===== src/rtl/pkt_mem_pkg.sv =====
// Shared types and default geometry for the multi-slot packet-buffer controller.
package pkt_mem_pkg;

    typedef enum logic {
        IDLE = 1'b0,
        READ = 1'b1
    } rd_state_t;

    localparam int AWIDTH_DEF    = 6;
    localparam int SLOT_BITS_DEF = 2;
    localparam int NS            = 2 ** SLOT_BITS_DEF;
    localparam int SD            = 2 ** (AWIDTH_DEF - SLOT_BITS_DEF);
    localparam int OFF_W         = AWIDTH_DEF - SLOT_BITS_DEF;

endpackage


===== src/rtl/pkt_mem_if.sv =====
// Packet source / RAM address / reader bundle seen by the packet-buffer controller.
interface pkt_mem_if #(
    parameter int AWIDTH    = 6,
    parameter int SLOT_BITS = 2
);

    logic                 wr_val_i;
    logic                 wr_eop_i;
    logic                 wr_ready_o;
    logic                 wr_en_o;
    logic [AWIDTH-1:0]    wraddr_o;
    logic                 rd_ready_i;
    logic                 rd_en_o;
    logic [AWIDTH-1:0]    rdaddr_o;
    logic                 rd_val_o;
    logic                 rd_eop_o;
    logic [SLOT_BITS:0]   pkt_cnt_o;
    logic                 busy_o;
    logic                 drop_o;

    modport slave (
        input  wr_val_i, wr_eop_i, rd_ready_i,
        output wr_ready_o, wr_en_o, wraddr_o,
        output rd_en_o, rdaddr_o, rd_val_o, rd_eop_o,
        output pkt_cnt_o, busy_o, drop_o
    );

    modport master (
        output wr_val_i, wr_eop_i, rd_ready_i,
        input  wr_ready_o, wr_en_o, wraddr_o,
        input  rd_en_o, rdaddr_o, rd_val_o, rd_eop_o,
        input  pkt_cnt_o, busy_o, drop_o
    );

endinterface


===== src/rtl/pkt_mem_rd_fsm.sv =====
// Read side: walks stored packets slot by slot and signals when a slot is freed.
module pkt_mem_rd_fsm
    import pkt_mem_pkg::*;
#(
    parameter int SLOT_BITS = 2,
    parameter int OFF_W     = 4
) (
    input  logic                 clk_i,
    input  logic                 clear,
    input  logic                 pkt_avail,
    input  logic                 rd_ready,
    input  logic [OFF_W-1:0]     cur_len,
    output logic                 rd_en,
    output logic                 free,
    output logic [SLOT_BITS-1:0] rd_slot,
    output logic [OFF_W-1:0]     rd_off,
    output logic                 rd_val,
    output logic                 rd_eop
);

    rd_state_t state_q;
    rd_state_t state_d;

    always_ff @(posedge clk_i) begin
        if (clear) begin
            state_q <= IDLE;
            rd_slot <= '0;
            rd_off  <= '0;
            rd_val  <= 1'b0;
            rd_eop  <= 1'b0;
        end else begin
            state_q <= state_d;
            rd_val  <= rd_en;
            rd_eop  <= free;
            if (free) begin
                rd_slot <= rd_slot + 1'b1;
                rd_off  <= '0;
            end else if (rd_en) begin
                rd_off <= rd_off + 1'b1;
            end
        end
    end

    // The last word of a packet frees its slot and forces one idle cycle.
    always_comb begin
        state_d = state_q;
        rd_en   = 1'b0;
        free    = 1'b0;
        case (state_q)
            IDLE: begin
                if (pkt_avail) begin
                    state_d = READ;
                end
            end
            READ: begin
                rd_en = rd_ready;
                if (rd_ready && (rd_off == cur_len)) begin
                    free    = 1'b1;
                    state_d = IDLE;
                end
            end
            default: state_d = IDLE;
        endcase
    end

endmodule


===== src/rtl/pkt_mem_ctrl.sv =====
// Multi-slot packet-buffer controller: write addressing, per-slot length table,
// packet counter and oversize handling around the read FSM.
module pkt_mem_ctrl
    import pkt_mem_pkg::*;
#(
    parameter int AWIDTH        = AWIDTH_DEF,
    parameter int SLOT_BITS     = SLOT_BITS_DEF,
    parameter bit DROP_OVERSIZE = 1'b1
) (
    input  logic       clk_i,
    input  logic       srst_n_i,
    input  logic       clr_i,
    pkt_mem_if.slave   bus
);

    localparam int                 OFFW     = AWIDTH - SLOT_BITS;
    localparam int                 SLOTS    = 2 ** SLOT_BITS;
    localparam logic [OFFW-1:0]    LAST_OFF = {OFFW{1'b1}};
    localparam logic [SLOT_BITS:0] FULL     = (SLOT_BITS + 1)'(SLOTS);

    logic                 clear;
    logic [SLOT_BITS-1:0] wr_slot;
    logic [OFFW-1:0]      wr_off;
    logic [OFFW-1:0]      len_q [SLOTS];
    logic [SLOT_BITS:0]   cnt;
    logic                 dropping;
    logic                 truncating;
    logic                 drop_q;

    logic                 wr_ready;
    logic                 accept;
    logic                 wr_en;
    logic                 commit;
    logic                 drop_end;
    logic                 overflow;

    logic                 rd_en;
    logic                 free;
    logic [SLOT_BITS-1:0] rd_slot;
    logic [OFFW-1:0]      rd_off;
    logic                 rd_val;
    logic                 rd_eop;

    assign clear    = !srst_n_i || clr_i;
    assign wr_ready = (cnt != FULL) || dropping;
    assign accept   = bus.wr_val_i && wr_ready;
    // Once a packet overflows its slot, further words must not overwrite the last word.
    assign wr_en    = accept && !dropping && !truncating;
    assign commit   = accept && bus.wr_eop_i && !dropping;
    assign drop_end = accept && bus.wr_eop_i && dropping;
    assign overflow = wr_en && !bus.wr_eop_i && (wr_off == LAST_OFF);

    always_ff @(posedge clk_i) begin
        if (clear) begin
            wr_slot    <= '0;
            wr_off     <= '0;
            cnt        <= '0;
            dropping   <= 1'b0;
            truncating <= 1'b0;
            drop_q     <= 1'b0;
            for (int i = 0; i < SLOTS; i++) begin
                len_q[i] <= '0;
            end
        end else begin
            drop_q <= drop_end;
            if (commit) begin
                len_q[wr_slot] <= truncating ? LAST_OFF : wr_off;
                wr_slot        <= wr_slot + 1'b1;
                wr_off         <= '0;
                truncating     <= 1'b0;
            end else if (drop_end) begin
                dropping <= 1'b0;
                wr_off   <= '0;
            end else if (overflow) begin
                if (DROP_OVERSIZE) begin
                    dropping <= 1'b1;
                end else begin
                    truncating <= 1'b1;
                end
            end else if (wr_en) begin
                wr_off <= wr_off + 1'b1;
            end
            if (commit && !free) begin
                cnt <= cnt + 1'b1;
            end else if (free && !commit) begin
                cnt <= cnt - 1'b1;
            end
        end
    end

    pkt_mem_rd_fsm #(
        .SLOT_BITS (SLOT_BITS),
        .OFF_W     (OFFW)
    ) u_rd_fsm (
        .clk_i     (clk_i),
        .clear     (clear),
        .pkt_avail (cnt != '0),
        .rd_ready  (bus.rd_ready_i),
        .cur_len   (len_q[rd_slot]),
        .rd_en     (rd_en),
        .free      (free),
        .rd_slot   (rd_slot),
        .rd_off    (rd_off),
        .rd_val    (rd_val),
        .rd_eop    (rd_eop)
    );

    assign bus.wr_ready_o = wr_ready;
    assign bus.wr_en_o    = wr_en;
    assign bus.wraddr_o   = {wr_slot, wr_off};
    assign bus.rd_en_o    = rd_en;
    assign bus.rdaddr_o   = {rd_slot, rd_off};
    assign bus.rd_val_o   = rd_val;
    assign bus.rd_eop_o   = rd_eop;
    assign bus.pkt_cnt_o  = cnt;
    assign bus.busy_o     = (cnt == FULL);
    assign bus.drop_o     = drop_q;

endmodule


===== src/flat_wrapper.sv =====
// flat-port wrapper written by rule: the top's interface ports become plain ports
module pkt_mem_ctrl_flat import pkt_mem_pkg::*;
#(
    parameter int AWIDTH        = AWIDTH_DEF,
    parameter int SLOT_BITS     = SLOT_BITS_DEF,
    parameter bit DROP_OVERSIZE = 1'b1
)
  (clk_i, srst_n_i, clr_i, bus_wr_val_i, bus_wr_eop_i, bus_rd_ready_i, bus_wr_ready_o, bus_wr_en_o, bus_wraddr_o, bus_rd_en_o, bus_rdaddr_o, bus_rd_val_o, bus_rd_eop_o, bus_pkt_cnt_o, bus_busy_o, bus_drop_o);
  pkt_mem_if #(.AWIDTH(AWIDTH), .SLOT_BITS(SLOT_BITS)) bus_i ();
  input  logic clk_i;
  input  logic srst_n_i;
  input  logic clr_i;
  input wire logic [$bits(bus_i.wr_val_i)-1:0] bus_wr_val_i;
  input wire logic [$bits(bus_i.wr_eop_i)-1:0] bus_wr_eop_i;
  input wire logic [$bits(bus_i.rd_ready_i)-1:0] bus_rd_ready_i;
  output wire logic [$bits(bus_i.wr_ready_o)-1:0] bus_wr_ready_o;
  output wire logic [$bits(bus_i.wr_en_o)-1:0] bus_wr_en_o;
  output wire logic [$bits(bus_i.wraddr_o)-1:0] bus_wraddr_o;
  output wire logic [$bits(bus_i.rd_en_o)-1:0] bus_rd_en_o;
  output wire logic [$bits(bus_i.rdaddr_o)-1:0] bus_rdaddr_o;
  output wire logic [$bits(bus_i.rd_val_o)-1:0] bus_rd_val_o;
  output wire logic [$bits(bus_i.rd_eop_o)-1:0] bus_rd_eop_o;
  output wire logic [$bits(bus_i.pkt_cnt_o)-1:0] bus_pkt_cnt_o;
  output wire logic [$bits(bus_i.busy_o)-1:0] bus_busy_o;
  output wire logic [$bits(bus_i.drop_o)-1:0] bus_drop_o;
  assign bus_i.wr_val_i = bus_wr_val_i;
  assign bus_i.wr_eop_i = bus_wr_eop_i;
  assign bus_i.rd_ready_i = bus_rd_ready_i;
  assign bus_wr_ready_o = bus_i.wr_ready_o;
  assign bus_wr_en_o = bus_i.wr_en_o;
  assign bus_wraddr_o = bus_i.wraddr_o;
  assign bus_rd_en_o = bus_i.rd_en_o;
  assign bus_rdaddr_o = bus_i.rdaddr_o;
  assign bus_rd_val_o = bus_i.rd_val_o;
  assign bus_rd_eop_o = bus_i.rd_eop_o;
  assign bus_pkt_cnt_o = bus_i.pkt_cnt_o;
  assign bus_busy_o = bus_i.busy_o;
  assign bus_drop_o = bus_i.drop_o;
  pkt_mem_ctrl #(.AWIDTH(AWIDTH), .SLOT_BITS(SLOT_BITS), .DROP_OVERSIZE(DROP_OVERSIZE)) u_core (.clk_i(clk_i), .srst_n_i(srst_n_i), .clr_i(clr_i), .bus(bus_i));
endmodule

===== config.mk =====
export PLATFORM = ihp-sg13g2
export DESIGN_NAME = pkt_mem_ctrl_flat
export DESIGN_NICKNAME = d
export VERILOG_FILES = /design/src/rtl/pkt_mem_pkg.sv /design/src/rtl/pkt_mem_if.sv /design/src/rtl/pkt_mem_rd_fsm.sv /design/src/rtl/pkt_mem_ctrl.sv /design/src/flat_wrapper.sv
export SDC_FILE = /design/constraint.sdc
export NUM_CORES = 1
export LEC_CHECK = 0
export BUFFER_PORTS_ARGS = -buffer_cell sg13g2_buf_2
export CAP_MARGIN = 10
export CORE_MARGIN = 22
export CORE_UTILIZATION = 33
export DETAILED_ROUTE_END_ITERATION = 7
export REMOVE_ABC_BUFFERS = 1
export SLEW_MARGIN = 5
export SYNTH_ARGS = -nofsm -noshare
export SYNTH_HDL_FRONTEND = slang
export SYNTH_SLANG_ARGS = --single-unit

===== constraint.sdc =====
create_clock -name clk_i -period 4 [get_ports clk_i]
set_input_delay 0.4 -clock clk_i [delete_from_list [all_inputs] [get_ports clk_i]]
set_output_delay 0.4 -clock clk_i [all_outputs]
set_load 0.02 [all_outputs]

==> results of run 1 <==
-- final cells by class --
| class | instances | area (um^2) |
|---|---|---|
| inverter | 10 | 54.43 |
| clock inverter | 2 | 10.89 |
| tie | 38 | 275.8 |
| timing repair buffer | 33 | 288.5 |
| clock buffer | 9 | 130.6 |
| multi-input combinational | 134 | 1517 |
| sequential | 38 | 1862 |
| fill | 665 | 6345 |
-- cells in the mapped netlist --
| master | instances | area, um^2 |
|---|---|---|
| buf_8 | 1 | 23.59 |
| xnor2_1 | 10 | 145.2 |
| and2_1 | 15 | 136.1 |
| mux2_2 | 3 | 59.88 |
| a21oi_1 | 9 | 81.65 |
| nand2b_1 | 5 | 45.36 |
| nand3b_1 | 2 | 25.40 |
| a221oi_1 | 3 | 43.55 |
| nor2_1 | 24 | 174.2 |
| tiehi | 1 | 7.258 |
| nor3_1 | 3 | 27.22 |
| nor2b_1 | 3 | 27.22 |
| mux4_1 | 2 | 76.20 |
| nand3_1 | 4 | 36.29 |
| nor3_2 | 1 | 16.33 |
| xor2_1 | 3 | 43.55 |
| a21o_1 | 1 | 12.70 |
| nand2_2 | 1 | 10.89 |
| dfrbpq_1 | 38 | 1862 |
| buf_1 | 5 | 36.29 |
| nor4_1 | 4 | 43.55 |
| nand4_1 | 2 | 21.77 |
| inv_1 | 10 | 54.43 |
| mux2_1 | 16 | 290.3 |
| nand2_1 | 13 | 94.35 |
| or3_2 | 1 | 14.52 |
| or2_1 | 3 | 27.22 |
| a21oi_2 | 1 | 14.52 |
| and3_1 | 1 | 12.70 |
| o21ai_1 | 4 | 36.29 |
-- stage by stage --
stage / cells / worst slack, ps
after floorplan: 220 / 2659
after global placement: 253 / 2426
after detailed placement: 253 / 2408
after CTS: 264 / 2453
after global routing: 264 / 2373
final: 264 / 2478
-- cells by family after synthesis --
family          after synthesis
mux                          21
simple gates                 82
xor+xnor                     13
flops                        38
buf+inv                      16
compound gates               18
other cells                   1
-- flip-flops by register name (all words and copies together), names as in the netlist, 2 cells and up, named ones only --
name and count:
u_core.wr_off 4, u_core.wr_slot 2, u_core.bus.pkt_cnt_o 3, u_core.len_q 16, u_core.u_rd_fsm.rd_slot 2, u_core.u_rd_fsm.rd_off 4
-- power by group --
group | internal (W) | switching (W)
logic | 0.00000866 | 0.0000166
registers | 0.000516 | 0.00000193
clock network | 0.0000838 | 0.0000829
-- path summary, 6_finish.rpt --
path                                  end  cells after the start               start
setup / recovery  u_core.bus.pkt_cnt_o[1]                      6            register
hold / removal         u_core.len_q[2][3]                      2  u_core.len_q[2][3]
setup reg to reg  u_core.bus.pkt_cnt_o[1]                      6            register
hold reg to reg        u_core.len_q[2][3]                      2  u_core.len_q[2][3]
-- critical path, stage by stage (launching register included) --
cell	delay, ps
dfrbpq_1	290
mux2_1	210
mux2_1	140
a221oi_1	300
nor3_2	150
mux2_1	170
mux2_1	150
-- cells in the final DEF (no fill, tap or decap) --
cell type,instances
nand2b_1,5
a21o_1,1
nor3_1,3
xnor2_1,10
nand2_1,13
tiehi,38
xor2_1,3
a21oi_2,1
buf_2,27
o21ai_1,4
mux2_1,16
and3_1,1
a21oi_1,9
nand2_2,1
nor3_2,1
nor4_1,4
inv_1,12
mux2_2,3
a221oi_1,3
nor2b_1,3
dfrbpq_1,38
or2_1,3
mux4_1,2
nand3b_1,2
nor2_1,24
buf_1,6
nand3_1,4
nand4_1,2
buf_4,9
and2_1,15
or3_2,1
-- layer usage --
layer | vias to the layer above | routed length [um]
Metal3 | 10 | 2571
Metal4 | 0 | 80
Metal1 | 785 | -
Metal5 | - | 0
Metal2 | 539 | 3122
==> results_dict.tcl, run 1 <==
set metrics [dict create \
    status "finished clean" \
    root_buffer "buf_4" \
    timing.final.crit_share 0.3804 \
    cp-end-kind "register" \
    antenna_found_initial 0 \
    grt_max_degree 9 \
    die-area_um2 21600 \
    drc 0 \
    max_slew_margin 0.7880 \
    clock_path_buffers 2 \
    tritoncts "done" \
    ys_ff_latch 38 \
    rrSetupSlack_ps 2480 \
    metal4_usage 0 \
    die_w_um 147.0 \
    dp_hpwl_um 4590 \
    fp.dieH_um 147.0 \
    drv_fanout 0 \
    netlist_area_um2 3500 \
    cts_resized 0 \
    hold_ws_ps 301.7 \
    drive_gt1_frac 0.1629 \
    yosys-mux-area-fraction 0.1218 \
    gr-usage-metal3 0.06423 \
    route.detailed.vias_per_inst 5.053 \
    postSynthCellCount 189 \
    fin_tns_setup_ps 0 \
    cts_buffers 9 \
    taps 0 \
    grt_pass1_wl_um 9144 \
    initialDrtViolationCount 57 \
    grt_use_total 0.03913 \
    hold_path_class "reg -> reg" \
    io-pin-count 28 \
    ys_seq_area_frac 0.5319 \
    worst_ep_arrival_time_ps 1630 \
    clk_latency_ps 220 \
    worst-path-max-fanout 6 \
    powerDensity_nw_per_um2 171.5 \
    synth_cell_types 30 \
    nets 270 \
    cts_sinks 38 \
    syn2layout_area_growth_pct 18.25 \
    finalSetupViolCount 0 \
    vdd_drop_max_mv 0.6950 \
    synthSimpleGateAreaFrac 0.2037 \
    cts_setup_buffers 0 \
    clkSlewWorstSetupHoldPaths_ps 40 \
    cap_violations 0 \
    wire_per_inst_um 21.87 \
    n_antenna_cell 0 \
    synth_compound_area_frac 0.05391 \
    rsz0062_at_grt "no" \
    initial_core_util 0.3339 \
    placed_area_um2 3997 \
    total_power_w 0.0007100 \
    finalCriticalPeriod_ps 1522 \
    cts_max_level 3 \
    crit_path_start_kind "register" \
    core_area_um2 10480 \
    synth_xor_area_frac 0.05391 \
    grt_pass1_vias 1430 \
    postRouteAntennaNets 0 \
    numPortBuffers 27 \
    max_freq_mhz 657.2 \
    fin_area_um2 4139 \
    fin_skew_ps 2.530 \
    grt.overflow.total 0 \
    postCtsHoldBufs 0 \
    hold_viol_final 0 \
    vias 1334 \
    syn_area_per_cell_um2 18.52 \
    wl_um 5774 \
    grt_use_metal2 0.09588 \
    p_leak_nw 410.0 \
    gp_congestion 0.5044 \
    synth-warning-count 1 \
    synth_comb_area_leader "simple AND/OR/NAND/NOR gates" \
    maxSlewViolCount 0 \
    first_pass_iters 4 \
    grt_busiest_layer "Metal2" \
    worstMarginPinSlew_ps 531.6 \
    critPathRequiredTime_ps 4110 \
    finish.utilization 0.3948 \
    rows 27 \
    worstSetupPathType "reg -> reg" \
]
Note: power is estimated with default switching activity, not from simulation.
==> inputs of run 2 (changes only) <==
==> constraint.sdc (replaced) <==
create_clock -name clk_i -period 1.54 [get_ports clk_i]
set_input_delay 0.154 -clock clk_i [delete_from_list [all_inputs] [get_ports clk_i]]
set_output_delay 0.154 -clock clk_i [all_outputs]
set_load 0.02 [all_outputs]
==> results_dict.tcl, run 2 (same netlist as run 1, synthesis figures left out) <==
set metrics [dict create \
    hold_path_class "in -> reg" \
    cap_violations 0 \
    core_area_um2 10480 \
    root_buffer "buf_4" \
    postRouteAntennaNets 0 \
    die_w_um 147.0 \
    top_register "u_core.len_q" \
    cp-end-kind "register" \
    initialDrtViolationCount 55 \
    hold_ws_ps 132.5 \
    clock_path_buffers 2 \
    final_cell_mix "tiehi, dfrbpq_1, buf_2, nor2_1, mux2_1" \
    rows 27 \
    taps 0 \
    fp.dieH_um 147.0 \
    io-pin-count 28 \
    finalCriticalPeriod_ps 1434 \
    finish.utilization 0.3991 \
    dp_hpwl_um 4804 \
    grt.overflow.total 0 \
    clkSlewWorstSetupHoldPaths_ps 40 \
    crit_path_start_kind "register" \
    reg.largest.list "u_core.len_q (16), u_core.u_rd_fsm.rd_off (4), u_core.wr_off (4)" \
    cts_max_level 3 \
    fin_tns_setup_ps 0 \
    nFillCells 690 \
    worst-path-max-fanout 6 \
    wl_um 6027 \
    grt_pass1_vias 1508 \
    worstSetupPathType "reg -> reg" \
    pre_cts_slack_ps 88.06 \
    numPortBuffers 27 \
    fin_skew_ps 3.701 \
    p_leak_nw 402.3 \
    max_slew_margin 0.8860 \
    worst_slack_ps 105.9 \
    cts_sinks 38 \
    timing.final.crit_share 0.9313 \
    hold_viol_final 0 \
    powerDensity_nw_per_um2 442.4 \
    grt_max_degree 9 \
    maxSlewViolCount 0 \
    drive_gt1_frac 0.1630 \
    worstMarginPinSlew_ps 285.9 \
    clk_latency_ps 230 \
    rsz0062_at_grt "no" \
    grt_use_total 0.04165 \
    tritoncts "done" \
    grt_pass1_wl_um 9756 \
    route.detailed.vias_per_inst 5.170 \
    drc 0 \
    n_antenna_cell 0 \
    drv_fanout 0 \
    cts_buffers 9 \
    fin_area_um2 4184 \
    nets 276 \
    max_freq_mhz 697.3 \
    status "finished clean" \
    die-area_um2 21600 \
    wire_per_inst_um 22.32 \
    worst_ep_arrival_time_ps 1540 \
    vdd_drop_max_mv 4.895 \
    antenna_found_initial 0 \
    vias 1396 \
    critPathRequiredTime_ps 1650 \
    largest_reg_flops 16 \
    placed_area_um2 4026 \
    postCtsHoldBufs 0 \
    gp_congestion 0.5029 \
    initial_core_util 0.3339 \
    finalSetupViolCount 0 \
    syn2layout_area_growth_pct 19.54 \
    first_pass_iters 4 \
    mostFrequentLayoutCell "tiehi" \
]
## run 2: cell type report
class,count,area [um^2],share of cell area
inverter,10,54.43,0.01301
timing repair buffer,39,332.0,0.07936
sequential,38,1863,0.4454
tie,38,275.8,0.06591
clock buffer,9,130.6,0.03122
multi-input combinational,134,1517,0.3625
clock inverter,2,10.89,0.002602
## run 2: worst paths after layout
kind                 startpoint                       to  slack (ps)  cells after the start
max                    register  u_core.bus.pkt_cnt_o[1]         110                      6
min reg2reg  u_core.len_q[2][3]       u_core.len_q[2][3]         310                      2
min                bus_wr_val_i        u_core.bus.drop_o         130                      3
max reg2reg            register  u_core.bus.pkt_cnt_o[1]         110                      6
## run 2: per-stage QoR
step / instances / total power [W]
floorplan: 220 / 0.001403
global placement: 257 / 0.001427
detailed placement: 257 / 0.001428
CTS: 268 / 0.001862
global route: 270 / 0.001915
finish: 270 / 0.001851
## run 2: per-layer routing
layer	vias up	routed length [um]	share of wire	global-route usage
Metal4	0	51	0.0085	0
Metal1	795	-	-	-
Metal3	6	2648	0.44	0.06505
Metal2	595	3327	0.55	0.1065
Metal5	-	0	0	0
## run 2: timing repair
action,4_1_cts,5_1_grt
setup buffers,0,2
setup endpoints to repair,0,2
gates resized for setup,0,1
## run 2: critical path: stages (launching register included)
cell      delay [ps]
dfrbpq_1         270
mux4_1           280
xnor2_1           80
nand3_1          150
nor3_2           190
mux2_1           210
mux2_1           130
## run 2: power breakdown
part           internal [W]   total, W  switching [W]
Combinational     0.0000233  0.0000678      0.0000444
Clock              0.000218   0.000439       0.000221
Sequential          0.00134    0.00134     0.00000538
Total               0.00158    0.00185       0.000270
==> inputs of run 3 (changes only) <==
--- a/config.mk
+++ b/config.mk
@@ -8,8 +8,9 @@
 export BUFFER_PORTS_ARGS = -buffer_cell sg13g2_buf_2
 export CAP_MARGIN = 10
 export CORE_MARGIN = 22
-export CORE_UTILIZATION = 33
+export CORE_UTILIZATION = 57
 export DETAILED_ROUTE_END_ITERATION = 7
+export PLACE_DENSITY = 0.81
 export REMOVE_ABC_BUFFERS = 1
 export SLEW_MARGIN = 5
 export SYNTH_ARGS = -nofsm -noshare
==> results_dict.tcl, run 3 (same netlist as run 1, synthesis figures left out) <==
set metrics [dict create \
    core_area_um2 5915 \
    multi_input_area_um2 1517 \
    wl_metal4_um 97 \
    switchingPower_w 0.0002632 \
    grt_use_total 0.06019 \
    rsz0062_at_grt "no" \
    fin_skew_ps 5.253 \
    final_cell_mix "dfrbpq_1, tiehi, buf_2, nor2_1, mux2_1" \
    clock_path_buffers 2 \
    placed_area_um2 4012 \
    p_int_w 0.001580 \
    min_path_cells 3 \
    route.detailed.vias_per_inst 5.222 \
    grt_max_degree 9 \
    status "finished clean" \
    worstMarginPinSlew_ps 288.7 \
    switching_share 0.1428 \
    cts_sinks 38 \
    grt_pass1_wl_um 9324 \
    maxSlewViolCount 0 \
    top_register "u_core.len_q" \
    dp_hpwl_um 4658 \
    grt.overflow.total 0 \
    metal3WireLength_um 2494 \
    initial_core_util 0.5917 \
    max_freq_mhz 699.1 \
    max_slew_margin 0.8848 \
    cp-end-kind "register" \
    critPathRequiredTime_ps 1650 \
    hold_end "u_core.bus.drop_o" \
    io-pin-count 28 \
    first_pass_iters 4 \
    postCtsHoldBufs 0 \
    syn2layout_area_growth_pct 19.60 \
    cts_resized 0 \
    drv_fanout 0 \
    cts_buffers 9 \
    seqPwrFrac 0.729 \
    crit_path_start_kind "register" \
    die_w_um 122.4 \
    postRouteAntennaNets 0 \
    cap_violations 0 \
    worst_ep_arrival_time_ps 1540 \
    rows 20 \
    n_antenna_cell 0 \
    initialDrtViolationCount 44 \
    grt_pass1_vias 1493 \
    vias 1410 \
    cts_setup_buffers 0 \
    timing.final.crit_share 0.9289 \
    drt-metal2-wl_um 3268 \
    finalCriticalPeriod_ps 1430 \
    combPwrFrac 0.037 \
    drive_gt1_frac 0.1667 \
    root_buffer "buf_4" \
    r2r_end "u_core.bus.pkt_cnt_o[1]" \
    hold_viol_final 0 \
    largest_reg_flops 16 \
    numPortBuffers 27 \
    power_frac_clock 0.234 \
    wire_per_inst_um 21.70 \
    fp.dieH_um 122.4 \
    rrSetupSlack_ps 110 \
    worst-path-max-fanout 6 \
    p_leak_nw 123.6 \
    die-area_um2 14970 \
    nFillCells 301 \
    cts_max_level 3 \
    wl_um 5860 \
    hold_path_class "in -> reg" \
    clk_latency_ps 220 \
    fin_area_um2 4186 \
    reg2regPathDepth 7 \
    hp-start "bus_wr_val_i" \
    fin_tns_setup_ps 0 \
    finalSetupViolCount 0 \
    reg.largest.list "u_core.len_q (16), u_core.u_rd_fsm.rd_off (4), u_core.wr_off (4)" \
    clkSlewWorstSetupHoldPaths_ps 40 \
    antenna_found_initial 0 \
    vdd_drop_max_mv 4.624 \
    tritoncts "done" \
    taps 0 \
    seq_area_um2 1862 \
    worstSetupPathType "reg -> reg" \
    gp_congestion 0.5148 \
    nets 276 \
    top_layer_used "Metal4" \
    powerDensity_nw_per_um2 440.4 \
    drc 0 \
]
## run 3: cell count changes in the layout (fill, tap and decap cells not counted)
cell,before,now
buf_1,12,10
buf_2,27,29
dfrbpq_1,37,38
dfrbpq_2,1,0
## run 3: final cells by class
type | count | share of cell area
inverter | 10 | 0.01300
timing repair buffer | 39 | 0.08019
clock buffer | 9 | 0.03121
multi-input combinational | 134 | 0.3624
tie | 38 | 0.06589
sequential | 38 | 0.4447
clock inverter | 2 | 0.002601
## run 3: power by group through the flow
stage	Sequential (W)	Clock [W]	Combinational, W
5_1_grt	0.00134	0.000476	0.0000769
4_1_cts	0.00134	0.000443	0.0000658
6_report	0.00134	0.000431	0.0000677
3_3_place_gp	0.00136	0	0.0000648
2_1_floorplan	0.00136	0	0.0000411
3_5_place_dp	0.00136	0	0.0000657
## run 3: worst max-delay path by stage
stage / from / endpoint / slack, ps / cells past startpoint
finish: register / u_core.bus.pkt_cnt_o[1] / 110 / 7
global route: register / u_core.bus.pkt_cnt_o[2] / 1 / 6
CTS: register / u_core.bus.pkt_cnt_o[1] / 90 / 6
detailed placement: register / u_core.bus.pkt_cnt_o[1] / 100 / 6
global placement: register / u_core.bus.pkt_cnt_o[1] / 140 / 6
floorplan: register / u_core.bus.pkt_cnt_o[1] / 200 / 6
## run 3: worst max-delay path, stage by stage (launching register included)
cell and delay [ps]:
dfrbpq_1 260, mux2_1 210, mux2_1 150, a221oi_1 90, buf_2 110, nor3_2 160, mux2_1 210, mux2_1 130
## run 3: per-stage QoR
| stage | power [W] | util | cells | hold WS (ps) | setup slack, ps |
|---|---|---|---|---|---|
| after floorplan | 0.001403 | - | 220 | 265.7 | 203.9 |
| after global placement | 0.001425 | 0.6782 | 255 | 298.4 | 141.2 |
| after detailed placement | 0.001426 | 0.6782 | 255 | 314.4 | 101.8 |
| after CTS | 0.001853 | 0.7021 | 266 | 130.0 | 94.53 |
| after global routing | 0.001897 | 0.7077 | 270 | 130.2 | 1.228 |
| final | 0.001843 | 0.7077 | 270 | 135.1 | 109.6 |
## run 3: layer usage
metal / up-vias / GRT usage
Metal1: 793 / -
Metal2: 595 / 0.1624
Metal3: 22 / 0.08726
Metal4: 0 / 0.0009843
Metal5: - / 0
